$ cat src/rtl/sign_mag_sub_ser.sv
// Bit-serial sign-magnitude subtractor: Diff = A - B, computed as A + (-B).
// N-bit operands: sign at MSB, N-1 magnitude bits processed LSB first.
// Flow: IDLE (accept) -> CMP (pick add/sub mode and result sign) ->
// SER (N-1 bit cycles plus one commit cycle) -> DONE (hold until out_ready).
// Handshake: an operand transfer happens on a rising edge where in_valid and
// in_ready are both 1; a result transfer happens on a rising edge where
// out_valid and out_ready are both 1. Each side holds its data until then.
// Optional build macro SIGN_MAG_SUB_SAT_EN: saturate the magnitude on overflow
// instead of wrapping it.
module sign_mag_sub_ser #(
  parameter int N = 5
) (
  input  logic         clk,
  input  logic         rst_n,
  input  logic         in_valid,
  output logic         in_ready,
  input  logic [N-1:0] A,
  input  logic [N-1:0] B,
  output logic         out_valid,
  input  logic         out_ready,
  output logic [N-1:0] Diff,
  output logic         ovf
);

  localparam int M  = N - 1;
  localparam int CW = $clog2(N + 1);
  localparam logic [CW-1:0] LAST = CW'(M);

  localparam logic [1:0] S_IDLE = 2'd0;
  localparam logic [1:0] S_CMP  = 2'd1;
  localparam logic [1:0] S_SER  = 2'd2;
  localparam logic [1:0] S_DONE = 2'd3;

  logic [1:0]    state_q, state_d;
  logic [N-1:0]  a_q, a_d;
  logic [N-1:0]  b_q, b_d;      // B with its sign already inverted
  logic          add_q, add_d;
  logic          sign_q, sign_d;
  logic [M-1:0]  x_q, x_d;      // larger (or first) magnitude, shifted right
  logic [M-1:0]  y_q, y_d;      // smaller (or second) magnitude, shifted right
  logic [M-1:0]  res_q, res_d;  // result bits shifted in at the MSB
  logic          c_q, c_d;      // carry in add mode, borrow in subtract mode
  logic [CW-1:0] cnt_q, cnt_d;
  logic [N-1:0]  diff_q, diff_d;
  logic          ovf_q, ovf_d;

  logic [M-1:0]  ma, mb, mag_fin;
  logic          sa, sb, bit_r, c_nxt, ovf_fin;

  assign in_ready  = (state_q == S_IDLE);
  assign out_valid = (state_q == S_DONE);
  assign Diff      = diff_q;
  assign ovf       = ovf_q;

  // Effective signs with -0 folded onto +0.
  assign ma = a_q[M-1:0];
  assign mb = b_q[M-1:0];
  assign sa = a_q[N-1] & (|ma);
  assign sb = b_q[N-1] & (|mb);

  // One full-adder / full-subtractor slice on the current LSBs.
  always_comb begin
    bit_r = x_q[0] ^ y_q[0] ^ c_q;
    if (add_q) c_nxt = (x_q[0] & y_q[0]) | (x_q[0] & c_q) | (y_q[0] & c_q);
    else       c_nxt = (~x_q[0] & y_q[0]) | (~x_q[0] & c_q) | (y_q[0] & c_q);
  end

  // Overflow and final magnitude, applied when the result is committed.
  always_comb begin
    ovf_fin = add_q & c_q;
`ifdef SIGN_MAG_SUB_SAT_EN
    mag_fin = ovf_fin ? {M{1'b1}} : res_q;
`else
    mag_fin = res_q;
`endif
  end

  // Next-state logic for the controller and the serial datapath.
  always_comb begin
    state_d = state_q;
    a_d     = a_q;
    b_d     = b_q;
    add_d   = add_q;
    sign_d  = sign_q;
    x_d     = x_q;
    y_d     = y_q;
    res_d   = res_q;
    c_d     = c_q;
    cnt_d   = cnt_q;
    diff_d  = diff_q;
    ovf_d   = ovf_q;
    case (state_q)
      S_IDLE: begin
        if (in_valid) begin
          a_d     = A;
          b_d     = {~B[N-1], B[M-1:0]};
          state_d = S_CMP;
        end
      end
      S_CMP: begin
        add_d = (sa == sb);
        c_d   = 1'b0;
        cnt_d = '0;
        res_d = '0;
        if (sa == sb || ma >= mb) begin
          x_d    = ma;
          y_d    = mb;
          sign_d = sa;
        end else begin
          x_d    = mb;
          y_d    = ma;
          sign_d = sb;
        end
        state_d = S_SER;
      end
      S_SER: begin
        if (cnt_q != LAST) begin
          res_d        = res_q >> 1;
          res_d[M-1]   = bit_r;
          x_d          = x_q >> 1;
          y_d          = y_q >> 1;
          c_d          = c_nxt;
          cnt_d        = cnt_q + 1'b1;
        end else begin
          ovf_d   = ovf_fin;
          diff_d  = {sign_q & (|mag_fin), mag_fin};
          state_d = S_DONE;
        end
      end
      default: begin
        if (out_ready) state_d = S_IDLE;
      end
    endcase
  end

  // State registers; reset aborts any operation in flight.
  always_ff @(posedge clk or negedge rst_n) begin
    if (!rst_n) begin
      state_q <= S_IDLE;
      a_q     <= '0;
      b_q     <= '0;
      add_q   <= 1'b0;
      sign_q  <= 1'b0;
      x_q     <= '0;
      y_q     <= '0;
      res_q   <= '0;
      c_q     <= 1'b0;
      cnt_q   <= '0;
      diff_q  <= '0;
      ovf_q   <= 1'b0;
    end else begin
      state_q <= state_d;
      a_q     <= a_d;
      b_q     <= b_d;
      add_q   <= add_d;
      sign_q  <= sign_d;
      x_q     <= x_d;
      y_q     <= y_d;
      res_q   <= res_d;
      c_q     <= c_d;
      cnt_q   <= cnt_d;
      diff_q  <= diff_d;
      ovf_q   <= ovf_d;
    end
  end

endmodule

$ cat config.mk
export PLATFORM = asap7
export DESIGN_NAME = sign_mag_sub_ser
export DESIGN_NICKNAME = d
export VERILOG_FILES = /design/src/rtl/sign_mag_sub_ser.sv
export SDC_FILE = /design/constraint.sdc
export NUM_CORES = 1
export LEC_CHECK = 0
export BUFFER_PORTS_ARGS = -buffer_cell BUFx2_ASAP7_75t_R
export CAP_MARGIN = 20
export CORE_MARGIN = 1.5
export CORE_UTILIZATION = 45
export CORNER = BC
export CTS_CLUSTER_SIZE = 28
export DETAILED_ROUTE_END_ITERATION = 6
export GPL_TIMING_DRIVEN = 0
export HOLD_SLACK_MARGIN = 10.0
export PLACE_DENSITY = 0.78
export SLEW_MARGIN = 20
export SYNTH_ARGS = -nofsm -noshare
export SYNTH_HDL_FRONTEND = slang
export SYNTH_SLANG_ARGS = --single-unit
$ cat constraint.sdc
# times in ps, capacitances in fF
create_clock -name clk -period 160 [get_ports clk]
set_input_delay 16 -clock clk [delete_from_list [all_inputs] [get_ports clk]]
set_output_delay 16 -clock clk [all_outputs]
set_load 2 [all_outputs]
[Yosys cells after proc, flatten, opt, wreduce, memory -nomap -nowiden]
Cells that the tools add are included.
Cells by class
  multiplexer cells: 18
  $add $sub $neg: 1
  bitwise logic cells: 18
  order comparisons: 1
  eq/ne operators: 8
  reduce and logical (&&, ||, !) cells: 11
Operator list (number)
  one-hot mux 4 bit (2 select lines): 3
  2-to-1 mux 4 bit: 5
  OR reduction 4 bit: 3
  bitwise AND 1 bit: 9
  2-to-1 mux 2 bit: 3
  != test 2 bit, second input constant: 3
  one-hot mux 2 bit (3 select lines): 1
  one-hot mux 3 bit (2 select lines): 1
  AND reduction 2 bit: 3
  equality test 2 bit, second input constant: 2
  greater-or-equal comparator 4 bit: 1
  bitwise OR 1 bit: 4
  nonzero test 4 bit: 1
  adder 3 x 1 -> 3 bit, second input constant: 1
  2-to-1 mux 1 bit: 3
  2-to-1 mux 3 bit: 1
  != test 3 bit, second input constant: 1
  inverter 1 bit: 3
  AND reduction 3 bit: 1
  equality test 2 x 1 -> 1 bit, second input constant: 1
  zero test 2 bit: 1
  one-hot mux 1 bit (2 select lines): 1
  nonzero test 2 bit: 1
  bitwise XOR 1 bit: 2
  2 further kinds: 2
Storage, ports and cells
  bits of input ports: 14
  register bits after elaboration: 36
  output and inout port bits: 8
  word-level logic and storage cells: 69

[Depth between registers and ports, before layout]
Gate-level depths: netlist of run 1.
  depth in word-level cells: 7
  mapped depth: 7
  depth with buffers taken out: 5

[Worst setup path after synthesis of run 1]
Ideal clock, no wire load.
  path type: register to register
  start point: reg cnt_q[0]
  end point: reg x_q[0]
  setup time: 15.0 ps
  arrival time: 165.9 ps
  data required time: 145.0 ps
  period minus slack after synthesis: 180.9 ps
  cell stages (with the launch flop): 7
  path slack: -20.9 ps
  buffers on the path: 1
  path through: DFFASRHQNx1 AND2x4 AOI211x1 BUFx3 OR3x1 OA211x2 NOR3x1
On the way
  cells in the longest elaborated chain, start to end: 3
RTL lines
  from (decl): RTL line 43  | logic [CW-1:0] cnt_q, cnt_d;
  from (signal assigned): RTL line 161  | cnt_q <= cnt_d;
  != test 3 bit: RTL line 117  | if (cnt_q != LAST) begin
  != test 2 bit (no line)
  AND reduction 2 bit (no line)
  to (signal assigned): RTL line 144  | x_q <= '0;
  to (signal assigned): RTL line 157  | x_q <= x_d;
  to (decl): RTL line 39  | logic [M-1:0] x_q, x_d;
No other way between the ends.
A chain may end at the register's enable or synchronous reset.

[Worst setup path in the final report of run 1]
  start point: reg a_q[2]
  end point: reg y_q[2]
On the way
  cells in the longest elaborated chain, start to end: 6
  elaborated cells on any way between the ends: 7
  those cells by class: 1 x order compare; 1 x eq/ne; 2 x mux; 1 x bitwise; 2 x reduce/logical
RTL lines
  from (decl): RTL line 35  | logic [N-1:0] a_q, a_d;
  from (signal assigned): RTL line 140  | a_q <= '0;
  from (signal assigned): RTL line 153  | a_q <= a_d;
  OR reduction 4 bit: RTL line 58  | assign sa = a_q[N-1] & (|ma);
  bitwise AND 1 bit: RTL line 58
  equality test 1 bit: RTL line 105  | if (sa == sb || ma >= mb) begin
  logical OR 1 bit: RTL line 105
  2-to-1 mux 4 bit *: RTL line 105
  one-hot mux 4 bit (2 select lines) *: RTL line 92  | case (state_q)
  to (signal assigned): RTL line 158  | y_q <= y_d;
  to (decl): RTL line 40  | logic [M-1:0] y_q, y_d;
Mark *: on every way between the ends. The rest lies on a longest branch, timed or not.

==> results.cfg, run 1 <==
[place]
dp_hpwl_um = 400
place_congestion = 0.508
place.port_buffers = 21
dp.cells = 316
dpl_cell_area_um2 = 34.8

[cts]
clockBufferDepth = 2
cts_root_buffer = BUFx2
clk_latency_ps = 39
cts-htree-levels = 2
cts.sinks = 36
cts_buffers = 5
cts_tree = done
cts.reportedPaths.clkPinSlew_ps = 27

[global_route]
grt_pass1_wl_um = 1070
grt_overflow_total = 0
grt_pass1_vias = 2292
grt_max_degree = 29
track_usage = 0.0654

[critical_path]
cp-start-kind = flop
rr_worst_depth = 5
crit_arrival_ps = 207
cp.required_ps = 186
cp-end-kind = flop
crit_fanout = 7
critical_path_class = reg2reg

[floorplanning]
core_um2 = 63.8
rows = 29
start_util = 0.470
die_w_um = 11.2
io_pins = 22
die_area_um2 = 125
die_h_um = 11.2

[cells_and_area]
layout.cells.non_filler = 391
design_area_um2 = 42.4
antenna-diode-count = 0
fillers = 308
drive_above_1_share = 0.462
finalNetCount = 346
area_delta_synth_final_pct = 41.3
finish.utilization = 0.665

[pwr]
power_frac_comb = 0.648
peakVddDrop_uv = 11700
switching_share = 0.414
power_density_nw_per_um2 = 58200
cellLeakagePower_nw = 22.1
seq_power_share = 0.264
switchingPower_mw = 1.02
finalPower_mw = 2.47
power.internal_mw = 1.45
clkPwrFrac = 0.088

[sta]
worst_hold_slack_ps = 12.3
slew_headroom = 0.717
post-route-period-util = 1.13
fmax_ghz = 5.53
drv_slew = 0
hold_viol = 0
skew_ps = 3.52
fin_ws_ps = -20.8
period_needed_ps = 181
tightestPinTransition_ps = 90.5
finalSetupViolations = 23
rsz0062_at_grt = yes

[worst_hold_path]
holdPathStages = 4
hold_class = in2reg

[logic_synthesis]
synth_most_common_cell = DFFASRHQNx1
netlist_instances = 202
yosys.area.top_type = DFFASRHQNx1
synthFlopType = DFFASRHQNx1
synth_cell_types = 33
ys_ff_latch = 36
yosys_warnings = 1
syn_area_um2 = 30.0
yosysSeqAreaShare = 0.454
synth.avg_cell_area_um2 = 0.149
synth-async-reset-ratio = 1.00
synth_top_area_frac = 0.454
synth_common_cells = 36 x DFFASRHQNx1, 19 x INVx1, 16 x AO21x1
synthTopCellsByArea = DFFASRHQNx1 45%, OA211x2 5.0%, AO21x1 4.7%

[drt]
ant_nets = 0
num_vias = 2486
drcViolationCount = 0
first_iter_violations = 53
wirelength_um = 671
vias_per_cell = 6.36
avgRoutedWirePerCell_um = 1.72
firstDrtPassIters = 4

[flow_run]
cap_violations = 0

[run_status]
status = finished, violations left
violations = setup timing
==> power by group through the flow <==
stage                     combinational [mW]  clock (mW)  sequential, mW
after detailed placement                1.19           0           0.697
after CTS                               1.47       0.220           0.650
after global placement                  1.17           0           0.695
after global routing                    1.66       0.232           0.661
after floorplan                         1.04           0           0.670
final                                   1.60       0.218           0.652
==> placed cells by master, fill, tap and decap left out, types with 2 or more instances in the layout <==
master / count
AO21x1: 16
AND3x1: 7
NOR2x2: 5
OAI21x1: 7
BUFx2: 61
OA21x2: 12
XOR2x1: 2
OA211x2: 13
OR2x2: 2
AO221x1: 3
AOI22x1: 2
AND4x1: 3
INVx1: 17
INVx2: 2
NOR2x1: 7
AO32x1: 2
AND2x4: 5
AND5x1: 6
AOI21x1: 3
AND2x2: 2
OR3x1: 13
NOR3x1: 6
AO211x2: 2
TIEHIx1: 36
DFFASRHQNx1: 36
BUFx6f: 7
NAND2x1: 10
XNOR2x2: 3
BUFx3: 30
==> routing by layer <==
layer  wire [µm]  GRT usage  up-vias  part of all wire
M6             0          0        0                 0
M1             -          -      950                 -
M7             0          0        -                 0
M4            62     0.0236       10             0.092
M3           369      0.148      139              0.55
M2           233      0.133     1387              0.35
M5             7     0.0100        0             0.010
==> metrics by stage <==
step           setup WS, ps  setup TNS (ps)
6_report              -20.8            -219
5_1_grt               -24.0            -307
4_1_cts               -17.3            -141
3_5_place_dp          -29.2            -228
3_3_place_gp          -29.3            -216
2_1_floorplan         -20.9            -131
==> flip-flops by register name, summed over array words and instances (netlist names) <==
name / cells
Diff: 5
add_q: 1
mag_fin: 4
c_q: 1
x_q: 4
ovf: 1
a_q: 5
y_q: 4
b_q: 5
state_q: 2
sign_q: 1
cnt_q: 3
==> cells by family after synthesis <==
family,Yosys count,share of synthesized area
compound gates,63,0.240
xor+xnor,5,0.0272
buf+inv,29,0.0549
other cells,1,0.00146
flops,36,0.454
simple gates,68,0.222
==> worst max-delay path: stages (launching register included) <==
cell and delay [ps]:
DFFASRHQNx1 52, AND4x1 25, OR2x2 22, XNOR2x2 35
OA21x2 22, NOR3x1 8
==> final timing paths <==
check	startpoint	to	slack [ps]
min reg2reg	ovf	ovf	39
min	A[3]	a_q[3]	12
min in group asynchronous	rst_n	y_q[1]	20
max reg2reg	a_q[2]	y_q[2]	-21
max	a_q[2]	y_q[2]	-21
max in group asynchronous	rst_n	y_q[2]	103
==> area by class of cell <==
| cell class | instances | area [µm²] | area share |
|---|---|---|---|
| Tap cell | 58 | 1.69 | 0.0398 |
| Clock buffer | 6 | 0.598 | 0.0141 |
| Tie cell | 36 | 1.57 | 0.0371 |
| Sequential cell | 36 | 13.6 | 0.322 |
| Timing Repair Buffer | 85 | 6.85 | 0.161 |
| Multi-Input combinational cell | 139 | 15.8 | 0.373 |
| Clock inverter | 2 | 0.160 | 0.00378 |
| Buffer | 9 | 1.14 | 0.0268 |
| Inverter | 20 | 0.962 | 0.0227 |
==> repair_timing <==
item,CTS,global route
setup buffers,20,7
endpoints found under the hold margin,48,1
gates cloned,2,3
hold buffers,35,1
setup endpoints to repair,20,27
pin swaps,16,11
gates resized for setup,16,23
Note: power is estimated with default switching activity, not from simulation.
==> run 2, diff against run 1 <==
Settings changed: PLACE_DENSITY 0.78 to 0.74.
==> run 2 against run 1 <==
Compared with the run above:
- final area shrank 4.7%
- final cell count shrank 3.8%
- sequential power is 1% higher
- hold slack got worse by 1.5 ps
- critical path depth is 1 higher
- combinational power decreased by 7%
- first-iteration DRC count grew 83%
- critical path type unchanged
- routed wire length down 5.1%
- highest routed layer is now M6
- sequential share of layout area is 1.6 points higher
- global-route usage down 0.21 points
- utilization decreased by 3.1 points
- the run still ends with setup timing unresolved
- via count is 2.2% lower
==> results.cfg, run 2 (synthesized netlist as in run 1, its figures left out) <==
[flow_run]
cap_violations = 0

[sta]
skew_ps = 4.34
slew_headroom = 0.674
period_needed_ps = 193
rsz0062_at_grt = yes
fmax_ghz = 5.18
worst_hold_slack_ps = 10.8
fin_ws_ps = -33.1
post-route-period-util = 1.21
finalSetupViolations = 14
hold_viol = 0
tightestPinTransition_ps = 104
drv_slew = 0

[critical_path]
path_cells = AND2x4 -> AOI211x1 -> BUFx3 -> OR3x1 -> OA211x2 -> NOR3x1
crit_fanout = 7
cp-end-kind = flop
crit_path_max_incr_delay_ps = 61
cp_top_family = flip-flops
cp-start-kind = flop
cp.buffers_inverters = 1
r2r_slack_ps = -33
crit_arrival_ps = 220
critical_path_class = reg2reg
critPathSlowestCell = DFFASRHQNx1
cp.required_ps = 187

[global_route]
grt_max_degree = 33
grt_overflow_total = 0
track_usage = 0.0633
grt_pass1_vias = 2277
grt_pass1_wl_um = 1040

[pwr]
seq_power_share = 0.278
power.internal_mw = 1.38
clkPwrFrac = 0.092
peakVddDrop_uv = 11900
power_density_nw_per_um2 = 58600
power_frac_comb = 0.630
finalPower_mw = 2.37
switchingPower_mw = 0.990
switching_share = 0.418
cellLeakagePower_nw = 20.1

[cells_and_area]
antenna-diode-count = 0
drive_above_1_share = 0.418
fillers = 331
final_common_cell = BUFx2
finalNetCount = 331
area_delta_synth_final_pct = 34.7
finish.utilization = 0.634
final_cell_mix = 60 x BUFx2, 36 x DFFASRHQNx1, 36 x TIEHIx1

[run_status]
status = finished, violations left
violations = setup timing

[cts]
cts_buffers = 5
cts.sinks = 36
clockBufferDepth = 2
cts_root_buffer = BUFx2
cts-htree-levels = 2
cts_tree = done
cts.reportedPaths.clkPinSlew_ps = 26
clk_latency_ps = 41

[floorplanning]
rows = 29
die_h_um = 11.2
die_w_um = 11.2
die_area_um2 = 125
start_util = 0.470
io_pins = 22
core_um2 = 63.8

[drt]
first_iter_violations = 97
wirelength_um = 637
vias_per_cell = 6.47
avgRoutedWirePerCell_um = 1.69
ant_nets = 0
firstDrtPassIters = 4
num_vias = 2431
drcViolationCount = 0

[place]
place_congestion = 0.512
dp_hpwl_um = 392
place.port_buffers = 21

[worst_hold_path]
hold_class = in2reg
## run 2: cell count changes in the layout (fill, tap and decap cells not counted), moves of 2 or more
cell,before,now
NOR2x1,7,11
BUFx6f,7,5
NOR2x2,5,1
BUFx3,30,19
## run 2: final timing paths
path / startpoint / to / cells past startpoint
setup / recovery: cnt_q[0] / y_q[2] / 6
hold / removal: A[3] / a_q[3] / 4
setup reg to reg: cnt_q[0] / y_q[2] / 6
hold reg to reg: ovf / ovf / 1
max in group asynchronous: rst_n / y_q[1] / 5
min in group asynchronous: rst_n / a_q[4] / 5
## run 2: repair_timing
action | 4_1_cts | 5_1_grt
hold buffers | 33 | 0
hold endpoints to repair | 48 | 0
resized for setup | 6 | 13
gates cloned | 2 | 0
pin swaps | 10 | 9
setup buffers | 14 | 3
endpoints found under the setup margin | 20 | 24
## run 2: power groups by stage
stage	Combinational [mW]	Sequential, mW	Clock [mW]
final	1.49	0.659	0.218
after global routing	1.54	0.668	0.228
after CTS	1.40	0.656	0.218
after detailed placement	1.19	0.696	0
after global placement	1.17	0.696	0
after floorplan	1.04	0.670	0
## run 2: through the flow
| step | std cells | setup slack (ps) | TNS (ps) | area (µm²) |
|---|---|---|---|---|
| floorplan | 237 | -20.9 | -131 | 31.6 |
| global placement | 316 | -29.6 | -222 | 34.8 |
| detailed placement | 316 | -28.3 | -223 | 34.8 |
| CTS | 373 | -32.6 | -271 | 39.8 |
| global route | 376 | -36.6 | -384 | 40.5 |
| finish | 376 | -33.1 | -335 | 40.5 |
## run 2: worst register-to-register path: cells and delay by family (launching register included)
kind / cells / stage delay, ps
DFF: 1 / 61
buffers and inverters: 1 / 22
AOI/OAI and AO/OA: 2 / 44
and+or+nand+nor: 3 / 53
## run 2: layout make-up
| cell class | count | area [µm²] | share of cell area |
|---|---|---|---|
| buffer | 9 | 0.962 | 0.0238 |
| clock buffer | 6 | 0.598 | 0.0148 |
| clock inverter | 2 | 0.160 | 0.00396 |
| inverter | 20 | 0.948 | 0.0234 |
| multi-input combinational | 138 | 15.3 | 0.379 |
| sequential | 36 | 13.6 | 0.337 |
| tap | 58 | 1.69 | 0.0418 |
| tie | 36 | 1.57 | 0.0389 |
| timing repair buffer | 71 | 5.55 | 0.137 |
## run 2: layer usage
| layer | routed length (µm) | global-route usage | vias to the layer above |
|---|---|---|---|
| M7 | 0 | 0 | - |
| M6 | 1 | 0 | 0 |
| M5 | 11 | 0.0147 | 2 |
| M4 | 58 | 0.0178 | 16 |
| M3 | 331 | 0.137 | 169 |
| M2 | 233 | 0.136 | 1324 |
| M1 | - | - | 920 |
==> run 3, diff against run 2 <==
Settings changed: TNS_END_PERCENT set to 1.
==> run 3 against run 2 <==
Compared with the run above:
- the flow still finishes with violations (setup timing)
- routed wire length is 4.6% lower
- via count is 2.1% lower
- non-clock buffer count stayed put
- clock power is 18% higher
- utilization is 0.64 points lower
- count of clock-buffer cells in the layout is 1 higher
- sequential power hardly changed
- sequential share of layout area is 0.34 points higher
- final cell count is 0.27% lower
- combinational power is 6% lower
- critical path type unchanged
- highest routed layer is now M5
==> results.cfg, run 3 (synthesized netlist as in run 1, its figures left out) <==
[run_status]
status = finished, violations left
violations = setup timing

[place]
post-place-ws_ps = -29.6
dp.cells = 316
place.port_buffers = 21
place_congestion = 0.508
dp_hpwl_um = 393

[critical_path]
r2r_start = cnt_q[1]
rr_worst_depth = 6
timing.critical_path.to = y_q[2]
critical_path_class = reg2reg
crit_arrival_ps = 207
cp.required_ps = 186
r2r_slack_ps = -22
crit_fanout = 7
startpoint = cnt_q[1]
r2r-end = y_q[2]
cp-end-kind = flop
cp-start-kind = flop

[drt]
first_iter_violations = 89
dr_wl_m4_um = 57
drcViolationCount = 0
m3_length_um = 319
firstDrtPassIters = 3
vias_per_cell = 6.35
wirelength_um = 608
ant_nets = 0
avgRoutedWirePerCell_um = 1.62
num_vias = 2381
m2Wirelength_um = 221

[cells_and_area]
final_cell_mix = 65 x BUFx2, 36 x DFFASRHQNx1, 36 x TIEHIx1
final_common_cell = BUFx2
layout.cells.non_filler = 375
fillers = 352
area_delta_synth_final_pct = 33.3
drive_above_1_share = 0.410
antenna-diode-count = 0
finalNetCount = 330

[floorplanning]
io_pins = 22
core_um2 = 63.8
rows = 29
die_w_um = 11.2
start_util = 0.470
die_area_um2 = 125
die_h_um = 11.2

[global_route]
use_m3 = 0.136
globalRoutem4Util = 0.0219
busiest_layer = M3
grt_pass1_wl_um = 1030
grt_pass1_vias = 2192
groute.layer.m2.usage = 0.134
grt_overflow_total = 0
grt_max_degree = 28
track_usage = 0.0630

[pwr]
cellLeakagePower_nw = 19.5
power.internal_mw = 1.36
seq_power_share = 0.284
peakVddDrop_uv = 12100
power_density_nw_per_um2 = 57700
switchingPower_mw = 0.950
power_frac_comb = 0.605
switching_share = 0.411
clkPwrFrac = 0.111

[flow_run]
cap_violations = 0

[cts]
cts.sinks = 36
cts-htree-levels = 2
clockBufferDepth = 2
cts.reportedPaths.clkPinSlew_ps = 27
cts_tree = done
cts_buffers = 5
cts_root_buffer = BUFx2
clk_latency_ps = 40

[sta]
fmax_ghz = 5.51
period_needed_ps = 182
hold_viol = 0
skew_ps = 3.92
slew_headroom = 0.708
finalSetupViolations = 14
post-route-period-util = 1.13
tightestPinTransition_ps = 93.5
drv_slew = 0
fin_ws_ps = -21.5
rsz0062_at_grt = yes

[worst_hold_path]
hold_class = in2reg
==> run 3: cell count changes in the layout (fill, tap and decap cells not counted), sizes merged <==
cell   before  now
AOI22       2    1
BUF        86   87
INV        22   21
==> run 3: power by group through the flow <==
stage                     Combinational, mW  Sequential, mW  Clock [mW]
after floorplan                        1.04           0.670           0
after CTS                              1.36           0.656       0.259
after global routing                   1.46           0.667       0.269
after global placement                 1.17           0.696           0
final                                  1.40           0.657       0.257
after detailed placement               1.18           0.698           0
==> run 3: worst max-delay path, cell delays in order, from the launching register on <==
cell	delay [ps]
DFFASRHQNx1	53
AND2x4	17
AOI211x1	16
BUFx3	22
OR3x1	22
OA211x2	27
NOR3x1	10
==> run 3: through the flow <==
| step | total power [mW] | util | area (µm²) | hold WS, ps | TNS (ps) |
|---|---|---|---|---|---|
| 2_1_floorplan | 1.71 | - | 31.6 | -0.903 | -142 |
| 3_5_place_dp | 1.88 | 0.545 | 34.8 | 25.4 | -255 |
| 4_1_cts | 2.28 | 0.623 | 39.7 | 10.4 | -189 |
| 6_report | 2.31 | 0.627 | 40.1 | 11.8 | -210 |
| 3_3_place_gp | 1.86 | 0.545 | 34.8 | 25.2 | -250 |
| 5_1_grt | 2.39 | 0.627 | 40.1 | 10.3 | -293 |
==> run 3: routing by layer <==
metal / vias to the layer above / share of wire
M7: - / 0
M5: 0 / 0.016
M1: 913 / -
M2: 1330 / 0.36
M6: 0 / 0
M4: 13 / 0.094
M3: 125 / 0.52
==> run 3: repair_timing <==
item                       in CTS  in global routing
pin swaps                      14                  5
resized for setup               5                  5
hold buffers                   36                  0
setup buffers                  12                  2
setup endpoints to repair      30                 21
hold endpoints to repair       48                  0
gates cloned                    1                  0
==> run 3: worst min path at each step <==
stage	depth (start not counted)	to	start	slack, ps
after floorplan	0	Diff[0]	rst_n	-0.9
after global placement	2	state_q[1]	out_ready	25
after detailed placement	2	state_q[1]	out_ready	25
after CTS	4	a_q[0]	A[0]	10
after global routing	5	b_q[4]	B[4]	10
final	4	a_q[0]	A[0]	12
==> run 3: area by class of cell <==
| cell class | count | area [µm²] | area share |
|---|---|---|---|
| multi-input cells | 137 | 15.0 | 0.374 |
| flip-flops and latches | 36 | 13.6 | 0.341 |
| repair buffers | 71 | 5.39 | 0.135 |
| well taps | 58 | 1.69 | 0.0422 |
| tie cells | 36 | 1.57 | 0.0393 |
| inverters | 20 | 0.948 | 0.0237 |
| plain buffers | 9 | 0.875 | 0.0218 |
| clock buffers | 7 | 0.831 | 0.0207 |
| clock inverters | 1 | 0.102 | 0.00255 |
